==> config.mk <==
export PLATFORM = asap7
export DESIGN_NAME = mux_sel_scanner_flat
export DESIGN_NICKNAME = d
export VERILOG_FILES = /design/src/rtl/mux_sel_scanner_if.sv /design/src/rtl/mux_sel_scanner.sv /design/src/flat_wrapper.sv
export SDC_FILE = /design/constraint.sdc
export NUM_CORES = 1
export LEC_CHECK = 0
export ABC_AREA = 1
export ABC_CLOCK_PERIOD_IN_PS = 210
export BUFFER_PORTS_ARGS = -buffer_cell BUFx2_ASAP7_75t_R
export CAP_MARGIN = 20
export CORE_ASPECT_RATIO = 0.9
export CORE_MARGIN = 1.5
export CORE_UTILIZATION = 51
export CORNER = TC
export DETAILED_ROUTE_END_ITERATION = 8
export PLACE_DENSITY = 0.76
export SETUP_SLACK_MARGIN = 30.0
export SKIP_LAST_GASP = 1
export SLEW_MARGIN = 20
export SYNTH_ARGS = -nofsm -noshare
export SYNTH_HDL_FRONTEND = slang
export SYNTH_SLANG_ARGS = --single-unit
==> constraint.sdc <==
# times in ps, capacitances in fF
create_clock -name clk -period 210 [get_ports clk]
set_input_delay 0 -clock clk [delete_from_list [all_inputs] [get_ports clk]]
set_output_delay 0 -clock clk [all_outputs]
set_load 1 [all_outputs]
==> src/rtl/mux_sel_scanner_if.sv <==
// Bus between the scanner and its controller/mux: scan request, programming
// inputs, the mux select/sample pair and the frame result.
interface mux_sel_scanner_if #(
  parameter int unsigned DWELL_W = 4
);
  logic               start;
  logic [DWELL_W-1:0] dwell;
  logic [3:0]         mask;
  logic               mux_out;
  logic [1:0]         sel;
  logic               busy;
  logic [3:0]         frame;
  logic               frame_valid;

  modport master (
    output start, dwell, mask, mux_out,
    input  sel, busy, frame, frame_valid
  );

  modport slave (
    input  start, dwell, mask, mux_out,
    output sel, busy, frame, frame_valid
  );
endinterface

==> src/rtl/mux_sel_scanner.sv <==
// Steps a 4:1 mux select through the enabled channels, dwells on each and
// packs the samples into a 4-bit frame. Optional macro SCAN_CONT_EN: free-running scans.
module mux_sel_scanner #(
  parameter int unsigned DWELL_W = 4
) (
  input logic              clk,
  input logic              rst,
  mux_sel_scanner_if.slave bus
);

  typedef enum logic [1:0] {IDLE, SCAN, DONE} state_t;

  state_t             state_q, state_d;
  logic [1:0]         sel_q, sel_d;
  logic [3:0]         frame_q, frame_d;
  logic [3:0]         mask_q, mask_d;
  logic [DWELL_W-1:0] cnt_q, cnt_d;
  logic [DWELL_W-1:0] dwell_q, dwell_d;
  logic [2:0]         nxt_ch;
  logic [2:0]         low_ch;

  // Lowest enabled channel at index >= lo; bit 2 flags that one exists.
  function automatic logic [2:0] first_from(input logic [3:0] m, input int unsigned lo);
    logic [2:0] r;
    r = '0;
    for (int unsigned i = 0; i < 4; i++) begin
      if (i >= lo && m[i] && !r[2]) begin
        r = {1'b1, i[1:0]};
      end
    end
    return r;
  endfunction

  always_comb begin
    state_d = state_q;
    sel_d   = sel_q;
    frame_d = frame_q;
    mask_d  = mask_q;
    dwell_d = dwell_q;
    cnt_d   = cnt_q;
    nxt_ch  = first_from(mask_q, {30'd0, sel_q} + 32'd1);
    low_ch  = first_from(bus.mask, 32'd0);

    case (state_q)
      IDLE: begin
        sel_d = '0;
        if (bus.start && bus.mask != '0) begin
          mask_d  = bus.mask;
          dwell_d = bus.dwell;
          frame_d = '0;
          cnt_d   = '0;
          sel_d   = low_ch[1:0];
          state_d = SCAN;
        end
      end
      SCAN: begin
        if (cnt_q == dwell_q) begin
          frame_d[sel_q] = bus.mux_out;
          cnt_d          = '0;
          if (nxt_ch[2]) begin
            sel_d = nxt_ch[1:0];
          end else begin
            state_d = DONE;
          end
        end else begin
          cnt_d = cnt_q + DWELL_W'(1);
        end
      end
      DONE: begin
`ifdef SCAN_CONT_EN
        // Re-latch from the live inputs; an all-zero new mask parks in IDLE
        // rather than scanning an empty channel set.
        if (mask_q != '0 && bus.mask != '0) begin
          mask_d  = bus.mask;
          dwell_d = bus.dwell;
          frame_d = '0;
          cnt_d   = '0;
          sel_d   = low_ch[1:0];
          state_d = SCAN;
        end else begin
          sel_d   = '0;
          state_d = IDLE;
        end
`else
        sel_d   = '0;
        state_d = IDLE;
`endif
      end
      default: begin
        sel_d   = '0;
        state_d = IDLE;
      end
    endcase
  end

  always_ff @(posedge clk) begin
    if (rst) begin
      state_q <= IDLE;
      sel_q   <= '0;
      frame_q <= '0;
      mask_q  <= '0;
      dwell_q <= '0;
      cnt_q   <= '0;
    end else begin
      state_q <= state_d;
      sel_q   <= sel_d;
      frame_q <= frame_d;
      mask_q  <= mask_d;
      dwell_q <= dwell_d;
      cnt_q   <= cnt_d;
    end
  end

  assign bus.sel         = sel_q;
  assign bus.busy        = (state_q != IDLE);
  assign bus.frame       = frame_q;
  assign bus.frame_valid = (state_q == DONE);

endmodule

==> src/flat_wrapper.sv <==
// flat-port wrapper written by rule: the top's interface ports become plain ports
module mux_sel_scanner_flat 
#(
  parameter int unsigned DWELL_W = 4
)
  (clk, rst, bus_start, bus_dwell, bus_mask, bus_mux_out, bus_sel, bus_busy, bus_frame, bus_frame_valid);
  mux_sel_scanner_if #(.DWELL_W(DWELL_W)) bus_i ();
  input logic clk;
  input logic rst;
  input wire logic [$bits(bus_i.start)-1:0] bus_start;
  input wire logic [$bits(bus_i.dwell)-1:0] bus_dwell;
  input wire logic [$bits(bus_i.mask)-1:0] bus_mask;
  input wire logic [$bits(bus_i.mux_out)-1:0] bus_mux_out;
  output wire logic [$bits(bus_i.sel)-1:0] bus_sel;
  output wire logic [$bits(bus_i.busy)-1:0] bus_busy;
  output wire logic [$bits(bus_i.frame)-1:0] bus_frame;
  output wire logic [$bits(bus_i.frame_valid)-1:0] bus_frame_valid;
  assign bus_i.start = bus_start;
  assign bus_i.dwell = bus_dwell;
  assign bus_i.mask = bus_mask;
  assign bus_i.mux_out = bus_mux_out;
  assign bus_sel = bus_i.sel;
  assign bus_busy = bus_i.busy;
  assign bus_frame = bus_i.frame;
  assign bus_frame_valid = bus_i.frame_valid;
  mux_sel_scanner #(.DWELL_W(DWELL_W)) u_core (.clk(clk), .rst(rst), .bus(bus_i));
endmodule
# Yosys cells after proc, flatten, opt, wreduce, memory -nomap -nowiden
# Index checks and enable logic that the tools add are counted.
word_totals:
  out_inout_bits: 8
  register_bits: 20
classes:
  n_lt_le_gt_ge: 6
  n_reduce_logical: 27
  eq_ne: 7
  n_addsub: 2
  muxes: 24
ops:
  columns: ["operator", "count"]
  rows:
  - ["1-bit by 32-bit greater-or-equal comparator with 1-bit output, first input constant", 2]
  - ["2-bit by 32-bit greater-or-equal comparator with 1-bit output, first input constant", 2]
  - ["3-bit 2-to-1 mux", 7]
  - ["4-bit case mux with 2 select lines", 2]
  - ["2-bit 2-to-1 mux", 7]
  - ["1-bit logical AND", 12]
  - ["4-bit 2-to-1 mux", 3]
  - ["2-bit case mux with 2 select lines", 2]
  - ["1-bit zero test", 6]
  - ["2-bit by 1-bit != test with 1-bit output, second input constant", 3]
  - ["2-bit AND reduction", 3]
  - ["3-bit AND reduction", 2]
  - ["4-bit by 1-bit adder with 4-bit output, second input constant", 1]
  - ["4-bit bitwise mux", 1]
  - ["4-bit equality test", 1]
  - ["2-bit nonzero test", 2]
  - ["4-bit nonzero test", 1]
  - ["2-bit by 1-bit adder with 3-bit output, second input constant", 1]
  - ["2-bit by 3-bit < comparator with 1-bit output, second input constant", 1]
  - ["1-bit demux with 2-bit select", 1]
  - ["2-bit by 1-bit equality test with 1-bit output, second input constant", 1]
  - ["2-bit equality test, second input constant", 1]
  - ["2-bit by 1-bit greater-or-equal comparator with 1-bit output, second input constant", 1]
  - ["2-bit zero test", 1]
  - ["other kinds (2)", 2]

# Depth between registers and ports, before layout
depth:
  word_depth: 16
  depth_mapped: 7

# Worst setup path before layout
# OpenSTA, ideal clock, no wires.
synth_path:
  kind: "register to register"
  startpoint: "register u_core.state_q[0]"
  endpoint: "register u_core.cnt_q[3]"
  t_arrival_ps: 214.5
  slack_ps: -25.2
  setup_ps: 20.7
  synth_period_minus_slack_ps: 235.2
  n_path_buf: 0
  stages_incl_launch_ff: 8
  required_ps: 189.3
  path_cell_list: "DFFHQNx1 > INVx2 > NAND2x2 > INVx2 > OAI21x1 > NAND2x2 > NAND2x2 > NOR3x2"
synth_via:
  elab_chain_len: 3
synth_rtl:
  columns: ["element", "line_no", "text"]
  rows:
  - ["start: declaration", "mux_sel_scanner.sv:13", "state_t state_q, state_d;"]
  - ["start signal: assignment", "mux_sel_scanner.sv:105", "state_q <= state_d;"]
  - ["2-bit zero test or 2-bit by 1-bit equality test with 1-bit output (tied branches)", "mux_sel_scanner.sv:44", "case (state_q)"]
  - ["2-bit by 1-bit != test with 1-bit output (no line) or 2-bit nonzero test (tied branches)", null, null]
  - ["2-bit AND reduction (no line)", null, null]
  - ["end signal: assignment", "mux_sel_scanner.sv:110", "cnt_q <= cnt_d;"]
  - ["end: declaration", "mux_sel_scanner.sv:17", "logic [DWELL_W-1:0] cnt_q, cnt_d;"]
# Several ways; a longest one is shown, not always the timed one.
# A chain may end at the register's enable or synchronous reset.

# Final worst setup path
layout_path:
  startpoint: "register u_core.cnt_q[3]"
  endpoint: "register u_core.sel_q[1] (netlist: u_core.bus.sel[1])"
layout_via:
  elab_chain_len: 3
layout_rtl:
  columns: ["element", "line_no", "text"]
  rows:
  - ["4-bit equality test", "mux_sel_scanner.sv:57", "if (cnt_q == dwell_q) begin"]
  - ["2-bit by 1-bit != test with 1-bit output (no line)", null, null]
  - ["2-bit AND reduction (no line)", null, null]
  - ["end signal: assignment", "mux_sel_scanner.sv:106", "sel_q <= sel_d;"]
  - ["end: declaration", "mux_sel_scanner.sv:14", "logic [1:0] sel_q, sel_d;"]
# Every way passes these cells.

==> metrics.md <==
| Metric | Value |
|---|---|
| Number of global-route vias before repair | 1384 |
| Status | complete, but fails checks |
| Cts bufs inserted | 3 |
| CP max-delay cell | DFFHQNx1 |
| Vias | 1333 |
| Peak Freq | 4440 MHz |
| Port Buffers | 19 |
| Req. time, crit path | 243 ps |
| CTS Buffer Depth | 2 |
| Most frequent CP cell | AOI21x1 |
| Setup tns final | -98.5 ps |
| First-pass GRT wire length | 573 um |
| Switching share of total power | 37.6% |
| Xor and xnor area share after synthesis | 7.29% |
| Final Max Slew Viols | 0 |
| Slew @ Worst Pin | 75.2 ps |
| Max IR drop VDD | 6.16 mV |
| CP Cell Sequence | XOR2x2 > NOR2x1 > AOI21x1 > BUFx3 > OAI21x1 > AOI21x1 |
| Die area | 80.0 um2 |
| Final Util | 73.2% |
| Fin Hold WS | 3.85 ps |
| Mapped Area | 18.0 um2 |
| Final setup violation count | 9 |
| P_sw | 0.000151 W |
| NumNets Final | 214 |
| Syn Nets | 150 |
| Count of different cell masters after synthesis | 24 |
| Final WL | 330 um |
| PD cells | 16400 nW/um2 |
| RSZ-0062 raised after global routing | yes |
| Min Tclk post-route | 225 ps |
| N_diodes | 0 |
| Final HPWL DP | 257 um |
| CP Data Arrival Time | 258 ps |
| CTS sink cnt | 19 |
| 1st-pass router iterations | 2 |
| Synthesized instance count | 138 |
| Buf+Inv Stages, Crit Path | 1 |
| Global route total overflow | 0 |
| Crit path max-delay family | flip-flops |
| Placed Cells | 215 |
| Syn_area_per_cell | 0.130 um2 |
| # Max-Cap Violations | 0 |
| Largest family of logic cells by synthesized area | simple AND/OR/NAND/NOR gates |
| Simple-gate share of the synthesized area | 31.1% |
| Rows | 20 |
| P&R area growth vs syn | 36.4% |
| Root buf cell | BUFx2 |
| Number of DRC markers in iteration 0 | 9 |
| Final Skew | 4.03 ps |
| Sequential fraction of design power | 34.7% |
| Crit start category | register |
| Fin crit share | 107% |
| Comb pwr share | 48.0% |
| Hold Crit Class | input port to register |
| Seq/Total Area, Yosys | 30.8% |
| Clock Latency Late Sink | 47 ps |
| Failing checks | setup timing |
| Leakage power | 22.0 nW |
| Fraction of layout cells with a size suffix above 1 | 48.3% |
| Ys flop type | DFFHQNx1 |
| TritonCTS clock tree | done |
| Flops & latches, synth | 19 |
| Most common cell after layout, fill and taps aside | BUFx2 |
| Die width | 9.26 um |
| Effective utilization at floorplan | 53.7% |
| Core area | 33.5 um2 |
| Crit. End Element | register |
| Die Ht | 8.63 um |
| Pre-CTS setup slack | -12.8 ps |
| Commonest cells after routing, fill and taps aside | BUFx2, BUFx3, DFFHQNx1 |
| Adder-Cell Fraction of Synth Area | 0% |
| Crit path max fanout | 4 |
| Clk slew on worst S/H paths | 35 ps |
| Routed len/inst | 1.37 um |
| Async SR Flop Fraction | 0% |
| GRT Total Usage | 5.41% |
| Htree depth | 1 |
| Final Hold Violating Endpoints | 0 |
| Routability Congestion | 0.497 |
| Relative slew slack | 76.5% |
| CP max stage delay | 72 ps |
| Largest net degree at the start of global routing | 12 |
| Final std cells w/o fill | 241 |
| Ports | 20 |
| Vias/cell | 5.53 |
| Compound-Gate Fraction of Synth Area | 23.8% |
| Detail Route Antenna Nets | 0 |
| Residual DRC | 0 |
| Pint | 0.000251 W |
| Synth warnings | 1 |
| CP Class | register to register |
| Clk pwr share | 17.4% |
| Setup ws final | -15.4 ps |
==> repair_timing <==
item	in CTS	in global routing
setup endpoints to repair	23	23
hold endpoints to repair	16	1
gates cloned	2	0
pin swaps	10	1
hold buffers	15	1
setup buffers	4	0
gates resized for setup	4	3
==> cell type report <==
cell class	instances	area, um2
multi-input combinational	97	11.4
fill	164	9.00
sequential	19	5.54
timing repair buffer	60	4.94
tap	40	1.17
inverter	21	1.04
clock buffer	4	0.423
==> metrics by stage <==
step / cell area (um2) / total power [W]
2_1_floorplan: 18.1 / 0.000275
3_3_place_gp: 22.1 / 0.000316
3_5_place_dp: 22.1 / 0.000319
4_1_cts: 24.4 / 0.000401
5_1_grt: 24.5 / 0.000414
6_report: 24.5 / 0.000402
==> metal layers <==
metal / up-vias / GRT usage (%) / wire length, um
M5: 0 / 0.884 / 4
M6: 0 / 0 / 0
M2: 715 / 10.8 / 131
M4: 7 / 2.12 / 19
M7: - / 0 / 0
M1: 569 / - / -
M3: 42 / 12.1 / 175
==> cell families (layout without fill, tap and decap cells) <==
kind of cell / Yosys count / after routing
xor+xnor: 8 / 8
compound gates: 35 / 35
simple gates: 52 / 54
buf+inv: 24 / 85
flops: 19 / 19
==> sequential cells by signal, summed over array words and instances, names as in the netlist <==
signal,flops
u_core.bus.frame,4
u_core.dwell_q,4
u_core.state_q,2
u_core.bus.sel,2
u_core.mask_q,3
u_core.cnt_q,4
==> power by group through the flow <==
stage | Combinational (W) | Clock (W) | Sequential (W)
final | 0.000193 | 0.0000699 | 0.000139
after global routing | 0.000201 | 0.0000732 | 0.000140
after global placement | 0.000171 | 0 | 0.000145
after CTS | 0.000191 | 0.0000703 | 0.000139
after detailed placement | 0.000174 | 0 | 0.000145
after floorplan | 0.000130 | 0 | 0.000146
==> path summary, 6_finish.rpt <==
check	from	end	slack, ps	cells after the start
hold / removal	bus_mask[1]	u_core.mask_q[1]	4	3
hold reg to reg	u_core.bus.frame[0]	u_core.bus.frame[0]	63	3
setup / recovery	u_core.cnt_q[3]	u_core.bus.sel[1]	-15	6
setup reg to reg	u_core.cnt_q[3]	u_core.bus.sel[1]	-15	6
==> cells in the mapped netlist, types with 2 or more instances <==
master	n	share of area, %
DFFHQNx1	19	31
NOR2x1	18	8.8
INVx1	17	4.1
NAND2x1	14	6.8
OAI21x1	12	7.8
AOI21x1	10	6.5
OA211x2	7	4.5
AND3x1	4	1.9
NAND2x2	4	3.2
NAND3x1	4	3.6
XNOR2x2	4	3.6
AND2x2	3	1.5
BUFx3	3	1.5
INVx2	3	0.97
AOI211x1	2	1.9
NOR2x2	2	1.6
NOR3x2	2	3.2
OA21x2	2	1.1
XOR2x1	2	1.9
XOR2x2	2	1.8
==> worst min-delay path, stage by stage <==
cell and delay, ps:
BUFx2 15, BUFx2 22, OA211x2 32
No activity file was read; power rests on OpenSTA's default activity.
